[src/rtl/alu_arbiter_if.sv]
// Bus bundle between the ALU arbiter and its two requesters, the ALU and the response consumer.
//  req0_* / req1_* : valid/ready request channels carrying op_a, op_b, ctrl and set_flags
//  alu_*           : operands and opcode to the ALU, result and NZCV back from it
//  rsp_*           : response channel (valid/ready) with id, result and err
//  nzcv            : architectural flag register
// The slave modport is the arbiter side; master is the requester/ALU/consumer side.
interface alu_arbiter_if #(
  parameter int unsigned WIDTH = 32
);
  logic             req0_valid;
  logic             req0_ready;
  logic [WIDTH-1:0] req0_op_a;
  logic [WIDTH-1:0] req0_op_b;
  logic [3:0]       req0_ctrl;
  logic             req0_set_flags;

  logic             req1_valid;
  logic             req1_ready;
  logic [WIDTH-1:0] req1_op_a;
  logic [WIDTH-1:0] req1_op_b;
  logic [3:0]       req1_ctrl;
  logic             req1_set_flags;

  logic [WIDTH-1:0] alu_op_a;
  logic [WIDTH-1:0] alu_op_b;
  logic [3:0]       alu_ctrl;
  logic [WIDTH-1:0] alu_result;
  logic [3:0]       alu_nzcv;

  logic             rsp_valid;
  logic             rsp_ready;
  logic             rsp_id;
  logic [WIDTH-1:0] rsp_result;
  logic             rsp_err;
  logic [3:0]       nzcv;

  modport slave (
    input  req0_valid, req0_op_a, req0_op_b, req0_ctrl, req0_set_flags,
    output req0_ready,
    input  req1_valid, req1_op_a, req1_op_b, req1_ctrl, req1_set_flags,
    output req1_ready,
    output alu_op_a, alu_op_b, alu_ctrl,
    input  alu_result, alu_nzcv,
    output rsp_valid, rsp_id, rsp_result, rsp_err,
    input  rsp_ready,
    output nzcv
  );

  modport master (
    output req0_valid, req0_op_a, req0_op_b, req0_ctrl, req0_set_flags,
    input  req0_ready,
    output req1_valid, req1_op_a, req1_op_b, req1_ctrl, req1_set_flags,
    input  req1_ready,
    input  alu_op_a, alu_op_b, alu_ctrl,
    output alu_result, alu_nzcv,
    input  rsp_valid, rsp_id, rsp_result, rsp_err,
    output rsp_ready,
    input  nzcv
  );
endinterface

[src/rtl/alu_arbiter.sv]
// Shares one execute-stage ALU between two requesters (0: execute pipe, 1: address/aux unit).
// An accepted request is latched, driven to the ALU for one cycle, and its result, error flag
// and requester id are returned on a backpressured response channel. Owns the NZCV register.
//  clk, rst_n : clock (rising edge), asynchronous active-low reset
//  bus        : alu_arbiter_if slave modport (request, ALU and response channels, nzcv)
// Parameters: WIDTH operand width; RR_ENABLE 1 = round-robin, 0 = req0 fixed priority.
module alu_arbiter #(
  parameter int unsigned WIDTH     = 32,
  parameter bit          RR_ENABLE = 1'b1
) (
  input logic           clk,
  input logic           rst_n,
  alu_arbiter_if.slave  bus
);

  typedef enum logic [1:0] {
    IDLE = 2'd0,
    EXEC = 2'd1,
    RESP = 2'd2
  } state_t;

  state_t           state_q, state_d;
  logic             pick1_c, ready0_c, ready1_c, hs_c, illegal_c;
  logic [WIDTH-1:0] alu_op_a_q, alu_op_b_q, rsp_result_q;
  logic [3:0]       alu_ctrl_q, nzcv_q;
  logic             set_flags_q, id_q, last_grant_q;
  logic             rsp_valid_q, rsp_id_q, rsp_err_q;

  // Opcodes with no ALU function: 5, 6, 11-15
  always_comb begin
    illegal_c = 1'b0;
    case (alu_ctrl_q)
      4'd5, 4'd6, 4'd11, 4'd12, 4'd13, 4'd14, 4'd15: illegal_c = 1'b1;
      default: illegal_c = 1'b0;
    endcase
  end

  // Arbitration and next state; a contest goes to the requester that did not win last time
  always_comb begin
    state_d  = state_q;
    pick1_c  = 1'b0;
    ready0_c = 1'b0;
    ready1_c = 1'b0;
    if (bus.req0_valid && bus.req1_valid) pick1_c = RR_ENABLE && !last_grant_q;
    else                                  pick1_c = bus.req1_valid;
    case (state_q)
      IDLE: begin
        ready0_c = bus.req0_valid && !pick1_c;
        ready1_c = bus.req1_valid && pick1_c;
        if (ready0_c || ready1_c) state_d = EXEC;
      end
      EXEC:    state_d = RESP;
      RESP:    if (bus.rsp_ready) state_d = IDLE;
      default: state_d = IDLE;
    endcase
  end

  assign hs_c = ready0_c || ready1_c;

  // State register; ALU drive registers double as the latched request copy
  always_ff @(posedge clk or negedge rst_n) begin
    if (!rst_n) begin
      state_q      <= IDLE;
      alu_op_a_q   <= '0;
      alu_op_b_q   <= '0;
      alu_ctrl_q   <= '0;
      set_flags_q  <= 1'b0;
      id_q         <= 1'b0;
      last_grant_q <= 1'b1;
      rsp_valid_q  <= 1'b0;
      rsp_id_q     <= 1'b0;
      rsp_result_q <= '0;
      rsp_err_q    <= 1'b0;
      nzcv_q       <= '0;
    end else begin
      state_q     <= state_d;
      rsp_valid_q <= (state_d == RESP);
      case (state_q)
        IDLE: begin
          if (hs_c) begin
            alu_op_a_q   <= pick1_c ? bus.req1_op_a : bus.req0_op_a;
            alu_op_b_q   <= pick1_c ? bus.req1_op_b : bus.req0_op_b;
            alu_ctrl_q   <= pick1_c ? bus.req1_ctrl : bus.req0_ctrl;
            set_flags_q  <= pick1_c ? bus.req1_set_flags : bus.req0_set_flags;
            id_q         <= pick1_c;
            last_grant_q <= pick1_c;
          end
        end
        EXEC: begin
          alu_op_a_q   <= '0;
          alu_op_b_q   <= '0;
          alu_ctrl_q   <= '0;
          rsp_result_q <= bus.alu_result;
          rsp_id_q     <= id_q;
          rsp_err_q    <= illegal_c;
          if (set_flags_q && !illegal_c) nzcv_q <= bus.alu_nzcv;
        end
        default: ;
      endcase
    end
  end

  assign bus.req0_ready = ready0_c;
  assign bus.req1_ready = ready1_c;
  assign bus.alu_op_a   = alu_op_a_q;
  assign bus.alu_op_b   = alu_op_b_q;
  assign bus.alu_ctrl   = alu_ctrl_q;
  assign bus.rsp_valid  = rsp_valid_q;
  assign bus.rsp_id     = rsp_id_q;
  assign bus.rsp_result = rsp_result_q;
  assign bus.rsp_err    = rsp_err_q;
  assign bus.nzcv       = nzcv_q;

endmodule
[src/flat_wrapper.sv]
// flat-port wrapper written by rule: the top's interface ports become plain ports
module alu_arbiter_flat 
#(
  parameter int unsigned WIDTH     = 32,
  parameter bit          RR_ENABLE = 1'b1
)
  (clk, rst_n, bus_req0_valid, bus_req0_op_a, bus_req0_op_b, bus_req0_ctrl, bus_req0_set_flags, bus_req0_ready, bus_req1_valid, bus_req1_op_a, bus_req1_op_b, bus_req1_ctrl, bus_req1_set_flags, bus_req1_ready, bus_alu_op_a, bus_alu_op_b, bus_alu_ctrl, bus_alu_result, bus_alu_nzcv, bus_rsp_valid, bus_rsp_id, bus_rsp_result, bus_rsp_err, bus_rsp_ready, bus_nzcv);
  alu_arbiter_if #(.WIDTH(WIDTH)) bus_i ();
  input logic clk;
  input logic rst_n;
  input wire logic [$bits(bus_i.req0_valid)-1:0] bus_req0_valid;
  input wire logic [$bits(bus_i.req0_op_a)-1:0] bus_req0_op_a;
  input wire logic [$bits(bus_i.req0_op_b)-1:0] bus_req0_op_b;
  input wire logic [$bits(bus_i.req0_ctrl)-1:0] bus_req0_ctrl;
  input wire logic [$bits(bus_i.req0_set_flags)-1:0] bus_req0_set_flags;
  output wire logic [$bits(bus_i.req0_ready)-1:0] bus_req0_ready;
  input wire logic [$bits(bus_i.req1_valid)-1:0] bus_req1_valid;
  input wire logic [$bits(bus_i.req1_op_a)-1:0] bus_req1_op_a;
  input wire logic [$bits(bus_i.req1_op_b)-1:0] bus_req1_op_b;
  input wire logic [$bits(bus_i.req1_ctrl)-1:0] bus_req1_ctrl;
  input wire logic [$bits(bus_i.req1_set_flags)-1:0] bus_req1_set_flags;
  output wire logic [$bits(bus_i.req1_ready)-1:0] bus_req1_ready;
  output wire logic [$bits(bus_i.alu_op_a)-1:0] bus_alu_op_a;
  output wire logic [$bits(bus_i.alu_op_b)-1:0] bus_alu_op_b;
  output wire logic [$bits(bus_i.alu_ctrl)-1:0] bus_alu_ctrl;
  input wire logic [$bits(bus_i.alu_result)-1:0] bus_alu_result;
  input wire logic [$bits(bus_i.alu_nzcv)-1:0] bus_alu_nzcv;
  output wire logic [$bits(bus_i.rsp_valid)-1:0] bus_rsp_valid;
  output wire logic [$bits(bus_i.rsp_id)-1:0] bus_rsp_id;
  output wire logic [$bits(bus_i.rsp_result)-1:0] bus_rsp_result;
  output wire logic [$bits(bus_i.rsp_err)-1:0] bus_rsp_err;
  input wire logic [$bits(bus_i.rsp_ready)-1:0] bus_rsp_ready;
  output wire logic [$bits(bus_i.nzcv)-1:0] bus_nzcv;
  assign bus_i.req0_valid = bus_req0_valid;
  assign bus_i.req0_op_a = bus_req0_op_a;
  assign bus_i.req0_op_b = bus_req0_op_b;
  assign bus_i.req0_ctrl = bus_req0_ctrl;
  assign bus_i.req0_set_flags = bus_req0_set_flags;
  assign bus_req0_ready = bus_i.req0_ready;
  assign bus_i.req1_valid = bus_req1_valid;
  assign bus_i.req1_op_a = bus_req1_op_a;
  assign bus_i.req1_op_b = bus_req1_op_b;
  assign bus_i.req1_ctrl = bus_req1_ctrl;
  assign bus_i.req1_set_flags = bus_req1_set_flags;
  assign bus_req1_ready = bus_i.req1_ready;
  assign bus_alu_op_a = bus_i.alu_op_a;
  assign bus_alu_op_b = bus_i.alu_op_b;
  assign bus_alu_ctrl = bus_i.alu_ctrl;
  assign bus_i.alu_result = bus_alu_result;
  assign bus_i.alu_nzcv = bus_alu_nzcv;
  assign bus_rsp_valid = bus_i.rsp_valid;
  assign bus_rsp_id = bus_i.rsp_id;
  assign bus_rsp_result = bus_i.rsp_result;
  assign bus_rsp_err = bus_i.rsp_err;
  assign bus_i.rsp_ready = bus_rsp_ready;
  assign bus_nzcv = bus_i.nzcv;
  alu_arbiter #(.WIDTH(WIDTH), .RR_ENABLE(RR_ENABLE)) u_core (.clk(clk), .rst_n(rst_n), .bus(bus_i));
endmodule
[config.mk]
export PLATFORM = ihp-sg13g2
export DESIGN_NAME = alu_arbiter_flat
export DESIGN_NICKNAME = d
export VERILOG_FILES = /design/src/rtl/alu_arbiter_if.sv /design/src/rtl/alu_arbiter.sv /design/src/flat_wrapper.sv
export SDC_FILE = /design/constraint.sdc
export NUM_CORES = 1
export LEC_CHECK = 0
export BUFFER_PORTS_ARGS = -buffer_cell sg13g2_buf_1
export CAP_MARGIN = 20
export CORE_ASPECT_RATIO = 0.5
export CORE_MARGIN = 24
export CORE_UTILIZATION = 35
export DETAILED_ROUTE_END_ITERATION = 6
export PLACE_DENSITY = 0.66
export SYNTH_ARGS = -nofsm -noshare
export SYNTH_HDL_FRONTEND = slang
export SYNTH_SLANG_ARGS = --single-unit
[constraint.sdc]
create_clock -name clk -period 1.4 [get_ports clk]
set_clock_uncertainty 0.2 [all_clocks]
set_input_delay 0.28 -clock clk [delete_from_list [all_inputs] [get_ports clk]]
set_output_delay 0.28 -clock clk [all_outputs]
set_load 0.01 [all_outputs]
==> Yosys cells after proc, flatten, opt, wreduce, memory -nomap -nowiden <==
Index checks and enable logic that the tools add are counted.
{ "word_totals": {"regBits": 112, "latch_bits": 0, "mem_bits_rw": 0, "rom_bits": 0, "inputBits": 179, "output_inout_bits": 109, "memories": 0} }
{ "op_classes": {"add_sub_neg": 0, "mul": 0, "div_mod_pow": 0, "magnitude_cmp": 0, "n_eq_ne": 11, "shifts": 0, "n_mux": 17, "bitwise_logic": 0, "n_reduce_logical": 15} }
{ "op_table": {"columns": ["operator", "n"], "rows": [
  ["$mux W32", 4],
  ["$pmux W32 S2", 2],
  ["$eq A4 B4 Y1 const B", 5],
  ["$eq A4 B3 Y1 const B", 2],
  ["$mux W4", 2],
  ["$pmux W4 S2", 1],
  ["$reduce_or A7 Y1", 1],
  ["$pmux W2 S3", 1],
  ["$reduce_and A2 Y1", 3],
  ["$mux W1", 5],
  ["$eq A2 B2 Y1 const B", 2],
  ["$logic_and A1 B1 Y1", 4],
  ["$mux W2", 2],
  ["$logic_not A1 Y1", 3],
  ["$eq A2 B1 Y1 const B", 1],
  ["$logic_not A2 Y1", 1],
  ["$logic_or A1 B1 Y1", 2],
  ["$ne A2 B1 Y1 const B", 1],
  ["$reduce_bool A2 Y1", 1]
]} }

==> Logic depth before layout (Yosys ltp) <==
Gate-level depths: netlist (run 1).
{ "logic_depth": {"word_depth": 8, "depth_mapped": 7, "depth_no_buf": 4} }

==> Worst setup path after synthesis (run 1) <==
No wires, ideal clock.
{ "synth_timing": {"path_kind": "input-to-output", "start": "input bus_req0_valid", "end": "output bus_req0_ready", "t_arrival_ns": 0.753, "t_required_ns": 0.920, "setup_slack_ns": 0.167, "path_stages": 5, "path_buffers": 2, "cell_sequence": "inv_2 o21ai_1 buf_8 buf_8 nor2b_1"} }
{ "synth_via": {"elab_chain_cells": 5} }
{ "synth_lines": {"columns": ["element", "line_no", "text"], "rows": [
  ["start, declared", "flat_wrapper.sv:11", "input wire logic [$bits(bus_i.req0_valid)-1:0] bus_req0_valid;"],
  ["$logic_and A1 B1 Y1", "alu_arbiter.sv:44", "if (bus.req0_valid && bus.req1_valid) pick1_c = RR_ENABLE && !last_grant_q;"],
  ["$mux W1", "alu_arbiter.sv:44", null],
  ["$logic_not A1 Y1", "alu_arbiter.sv:48", "ready0_c = bus.req0_valid && !pick1_c;"],
  ["$logic_and A1 B1 Y1 (*)", "alu_arbiter.sv:48", null],
  ["$mux W1 (*)", "alu_arbiter.sv:46", "case (state_q)"],
  ["end, declared", "flat_wrapper.sv:16", "output wire logic [$bits(bus_i.req0_ready)-1:0] bus_req0_ready;"]
]} }
Every way passes the cells marked *; elsewhere a longest branch is shown, timed or not.

==> Worst setup path in the final report (run 1) <==
{ "layout_timing": {"start": "register u_core.last_grant_q", "end": "output bus_req0_ready"} }
{ "layout_via": {"elab_chain_cells": 5} }
{ "layout_lines": {"columns": ["element", "line_no", "text"], "rows": [
  ["start, declared", "alu_arbiter.sv:26", "logic set_flags_q, id_q, last_grant_q;"],
  ["start signal, assigned", "alu_arbiter.sv:86", "last_grant_q <= pick1_c;"],
  ["$logic_not A1 Y1", "alu_arbiter.sv:44", null],
  ["$mux W1", "alu_arbiter.sv:44", null],
  ["$logic_not A1 Y1", "alu_arbiter.sv:48", null],
  ["$logic_and A1 B1 Y1", "alu_arbiter.sv:48", null],
  ["$mux W1", "alu_arbiter.sv:46", null]
]} }
No other way between the ends.

==> flow_metrics.tcl, run 1 <==
set metrics [dict create \
    clock-sinks 111 \
    io_buffer_count 287 \
    std_cell_rows 30 \
    p_total_mw 13.8 \
    crit_family "buffers and inverters" \
    fmax_mhz 716 \
    synthesis.area_um2 9910 \
    grt_overflow_total 0 \
    irDropWorstVdd_uv 14100 \
    n_antenna_cell 0 \
    worst_pin_slew_ns 0.241 \
    synth.area.top_cells "dfrbpq_1, mux2_1, inv_1, o21ai_1, nand2_1" \
    status "finished with violations" \
    fin_util_pct 51.5 \
    violations "max-fanout violations" \
    final_hold_viol_count 0 \
    synth_seq_area_share_pct 54.9 \
    rsz0062_at_grt "yes" \
    grt_pass1_wl_mm 40.9 \
    firstDrtPassIters 4 \
    min_path_type "primary input to flip-flop" \
    place_congestion 0.521 \
    drv_fanout 1 \
    drive_gt1_share_pct 6.65 \
    fin_crit_sh_pct 99.8 \
    worstPathArrival_ns 0.92 \
    grt_pass1_vias 5172 \
    worstPathCellList "o21ai_1, buf_2, nor2b_2, buf_2" \
    postRouteAntennaNets 0 \
    slew_headroom_pct 90.4 \
    grt_max_degree 17 \
    tns_ns 0 \
    clkSlewWorstSetupHoldPaths_ns 0.03 \
    criticalPathCategory "flip-flop to primary output" \
    fp.dieW_um 286 \
    endpoint_kind "primary output" \
    fp.dieH_um 167 \
    p_per_area_nw_per_um2 994 \
    cp_common_cell "buf_2" \
    critPathMaxFanout 5 \
    synth-seq-cells 111 \
    setup_viol 0 \
    clock_latency_ns 0.29 \
    cts_max_level 4 \
    groute.usage.overall_pct 7.61 \
    dpl_worst_slack_ns -0.0590 \
    cts_tree "built" \
    slew_violations 0 \
    post_dp_cell_area_um2 12500 \
    start_kind "flip-flop" \
    holdWs_ns 0.0400 \
    fin_cells 947 \
    syn_inst 544 \
    nets 1127 \
    cts_buffer_depth 2 \
    cts_root_buf "buf_8" \
    yosys.area.top_type "dfrbpq_1" \
    period_needed_ns 1.40 \
    slowest_stage "dfrbpq_2" \
    design_area_um2 13900 \
    synth_cell_type_count 21 \
    drv_cap 0 \
    filler_cell_count 1531 \
    drc_errors 0 \
    netlist.area_leader.share_pct 54.9 \
    antenna_found_initial 0 \
    start_util_pct 36.8 \
    postSynthAreaPerCell_um2 18.2 \
    critPathRequiredTime_ns 0.92 \
    final.setup.worst_slack_ns 0.00293 \
    via_per_inst 5.26 \
    die-area_um2 47700 \
    synth_fp_nets 723 \
    ios 288 \
    areaGrowthSynthToFinish_pct 40.2 \
    tapCellCount 0 \
    dpl.hpwl_mm 23.6 \
    worstPathBufferInverterCount 2 \
    core_um2 26900 \
    max_stage_delay_ns 0.18 \
    vias 4980 \
    synth_warnings 1 \
    place_inst 887 \
    wl_per_cell_um 29.8 \
    power_leakage_nw 910 \
    cts_buffers 17 \
    drt-total-wl_mm 28.2 \
    detailedRoute.firstIterationViolations 376 \
]
==> registers in the layout, indices dropped and copies added, names as in the netlist <==
name / count
u_core.bus.rsp_err: 1
u_core.bus.rsp_valid: 1
u_core.bus.alu_ctrl: 4
u_core.bus.rsp_result: 32
u_core.state_q: 1
u_core.bus.alu_op_b: 32
u_core.set_flags_q: 1
u_core.bus.rsp_id: 1
u_core.id_q: 1
u_core.bus.alu_op_a: 32
u_core.last_grant_q: 1
u_core.bus.nzcv: 4
==> path summary, 6_finish.rpt <==
path	from	endpoint	slack [ns]	cells after the start
setup reg to reg	u_core.last_grant_q	u_core.bus.alu_op_a[27]	0.07	8
hold reg to reg	u_core.bus.alu_op_a[14]	u_core.bus.alu_op_a[14]	0.08	2
hold / removal	bus_req0_op_a[12]	u_core.bus.alu_op_a[12]	0.04	4
setup / recovery	u_core.last_grant_q	bus_req0_ready	0.003	4
max in group asynchronous	rst_n	u_core.bus.rsp_result[22]	0.38	5
min in group asynchronous	rst_n	u_core.bus.alu_op_a[4]	0.14	2
==> placed cells by master (no fill, tap or decap), types with 2 or more instances in the layout <==
cell           synthesis  layout
nand2b_1               2       2
nor3_2                 1       2
dlygate4sd3_1          0      37
buf_1                  5     337
buf_16                 0      17
buf_4                  6       4
dfrbpq_1             111     110
nand2_1               71      71
buf_2                  6      21
o21ai_1               73      73
buf_8                 11      14
inv_1                140     141
mux2_1               107     107
==> cells by family (layout without fill, tap and decap cells) <==
group / count (synthesis) / in the layout / share of synthesized area, %
AOI/OAI and AO/OA: 75 / 75 / 6.96
and+or+nand+nor: 81 / 81 / 6.19
DFF: 111 / 111 / 54.9
muxes: 108 / 108 / 19.8
buffers and inverters: 169 / 572 / 12.2
==> tightest hold or removal path, stage by stage <==
cell and delay [ns]:
buf_1 0.05, inv_1 0.03, mux2_1 0.09, o21ai_1 0.05
==> timing repair <==
| action | CTS | global route |
|---|---|---|
| setup buffers | 5 | 1 |
| resized for setup | 4 | 3 |
| setup endpoints to repair | 2 | 3 |
| pin swaps | 1 | 3 |
| endpoints found under the hold margin | 37 | 0 |
| hold buffers | 37 | 0 |
==> per-layer routing <==
layer	vias up	routed length, um	part of all wire [%]	global-route usage (%)
Metal1	2587	-	-	-
Metal3	123	7540	27	7.65
Metal4	0	1240	4.4	0.375
Metal5	-	0	0	0
Metal2	2270	19400	69	24.2
==> synthesized netlist by cell type, drive strengths merged <==
library cell / n
nand2b: 2
a21o: 1
nor2b: 1
or2: 1
o21ai: 73
nor2: 2
nor3: 3
and2: 1
a221oi: 1
mux2: 108
nand2: 71
inv: 141
dfrbpq: 111
buf: 28
==> area by class of cell <==
type	instances	area, um^2	share of cell area (%)
Timing Repair Buffer	413	3650	26.3
Sequential cell	111	5440	39.2
Clock inverter	1	5.44	0.0392
Clock buffer	17	749	5.40
Inverter	141	769	5.54
Multi-Input combinational cell	264	3270	23.6
==> report_power, final <==
| part | switching [mW] | internal, mW | total (mW) |
|---|---|---|---|
| clock | 0.877 | 1.71 | 2.59 |
| combinational | 2.19 | 2.00 | 4.18 |
| sequential | 0.524 | 6.51 | 7.03 |
| total | 3.59 | 10.2 | 13.8 |
Note: power is estimated with default switching activity, not from simulation.
==> inputs of run 2 (changes only) <==
--- a/config.mk
+++ b/config.mk
@@ -7,11 +7,10 @@
 export LEC_CHECK = 0
 export BUFFER_PORTS_ARGS = -buffer_cell sg13g2_buf_1
 export CAP_MARGIN = 20
-export CORE_ASPECT_RATIO = 0.5
 export CORE_MARGIN = 24
 export CORE_UTILIZATION = 35
 export DETAILED_ROUTE_END_ITERATION = 6
-export PLACE_DENSITY = 0.66
+export PLACE_DENSITY = 0.68
 export SYNTH_ARGS = -nofsm -noshare
 export SYNTH_HDL_FRONTEND = slang
 export SYNTH_SLANG_ARGS = --single-unit
==> constraint.sdc (replaced) <==
create_clock -name clk -period 1.2 [get_ports clk]
set_clock_uncertainty 0.2 [all_clocks]
set_input_delay 0.24 -clock clk [delete_from_list [all_inputs] [get_ports clk]]
set_output_delay 0.24 -clock clk [all_outputs]
set_load 0.01 [all_outputs]
==> flow_metrics.tcl, run 2 (synthesis results as in run 1) <==
set metrics [dict create \
    drv_fanout 1 \
    io_buffer_count 287 \
    filler_cell_count 1282 \
    fmax_mhz 723 \
    final_hold_viol_count 0 \
    wl_per_cell_um 29.7 \
    vias 5693 \
    antenna_found_initial 0 \
    n_antenna_cell 0 \
    ios 288 \
    cts_root_buf "buf_8" \
    min_path_type "primary input to flip-flop" \
    violations "max-fanout violations, negative setup slack" \
    groute.usage.overall_pct 8.84 \
    core_um2 27300 \
    dpl.hpwl_mm 21.5 \
    power_leakage_nw 868 \
    fp.dieH_um 216 \
    drt-total-wl_mm 31.7 \
    p_per_area_nw_per_um2 1030 \
    nets 1248 \
    die-area_um2 46800 \
    clock-sinks 111 \
    fp.dieW_um 216 \
    start_util_pct 36.3 \
    cts_max_level 4 \
    dpl_worst_slack_ns -0.273 \
    slew_headroom_pct 90.0 \
    period_needed_ns 1.38 \
    worst_pin_slew_ns 0.252 \
    areaGrowthSynthToFinish_pct 63.9 \
    postRouteAntennaNets 0 \
    place_congestion 0.591 \
    status "finished with violations" \
    cts_tree "built" \
    start_kind "flip-flop" \
    holdWs_ns 0.0135 \
    grt_pass1_vias 5919 \
    rsz0062_at_grt "yes" \
    tapCellCount 0 \
    p_total_mw 16.7 \
    clock_latency_ns 0.30 \
    fin_crit_sh_pct 115 \
    clkSlewWorstSetupHoldPaths_ns 0.03 \
    slew_violations 0 \
    cts_buffer_depth 2 \
    final_common_cell "buf_1" \
    endpoint_kind "flip-flop" \
    grt_overflow_total 0 \
    firstDrtPassIters 4 \
    tns_ns -5.25 \
    mostFrequentLayoutCells "buf_1, dlygate4sd3_1, inv_1, dfrbpq_1, mux2_1" \
    critPathMaxFanout 7 \
    via_per_inst 5.33 \
    worstPathArrival_ns 1.35 \
    drive_gt1_share_pct 8.71 \
    detailedRoute.firstIterationViolations 331 \
    cts_buffers 17 \
    grt_pass1_wl_mm 46.1 \
    critPathRequiredTime_ns 1.17 \
    drc_errors 0 \
    irDropWorstVdd_uv 25000 \
    criticalPathCategory "flip-flop to flip-flop" \
    grt_max_degree 17 \
    final.setup.worst_slack_ns -0.182 \
    drv_cap 0 \
    setup_viol 69 \
    std_cell_rows 43 \
]
-- run 2: layout make-up --
class	count	area (um^2)	share of cell area [%]
clock buffer	17	749	4.61
clock inverter	1	5.44	0.0335
timing repair buffer	534	6000	37.0
sequential	111	5440	33.5
multi-input combinational	264	3270	20.2
inverter	141	769	4.74
-- run 2: report_power, final --
part	switching [mW]	internal, mW
logic	2.62	2.91
clock network	1.02	2.00
registers	0.595	7.60
total	4.24	12.5
-- run 2: path summary, 6_finish.rpt --
kind,to,startpoint,cells past startpoint,slack (ns)
worst max-delay path,u_core.bus.alu_op_b[14],u_core.last_grant_q,9,-0.18
worst min-delay path,u_core.bus.alu_op_b[22],bus_req0_op_b[22],4,0.01
worst max register to register,u_core.bus.alu_op_b[14],u_core.last_grant_q,9,-0.18
worst min register to register,u_core.bus.alu_op_b[9],u_core.bus.alu_op_b[9],2,0.08
max in group asynchronous,u_core.bus.alu_op_a[20],rst_n,3,0.44
min in group asynchronous,u_core.set_flags_q,rst_n,2,0.05
-- run 2: through the flow --
| step | instances | util [%] | instance area, um^2 |
|---|---|---|---|
| after floorplan | 544 | - | 9910 |
| after global placement | 884 | 46.4 | 12700 |
| after detailed placement | 885 | 46.4 | 12700 |
| after CTS | 1059 | 58.9 | 16100 |
| after global routing | 1068 | 59.5 | 16200 |
| final | 1068 | 59.5 | 16200 |
-- run 2: timing repair --
item / in CTS / in global routing
hold buffers: 147 / 1
setup buffers: 10 / 8
gates resized for setup: 26 / 10
hold endpoints to repair: 95 / 1
endpoints found under the setup margin: 29 / 73
pin swaps: 4 / 8
-- run 2: layer usage --
layer	GRT usage (%)	routed length, um
Metal3	13.1	13200
Metal4	0.314	1550
Metal2	23.0	17000
Metal5	0	9
-- run 2: critical path, stage by stage (launching register included) --
cell and delay (ns):
dfrbpq_2 0.18, o21ai_1 0.11, buf_2 0.12, buf_8 0.08, buf_1 0.08, buf_8 0.07, buf_8 0.07, buf_1 0.07
mux2_1 0.17, o21ai_1 0.08
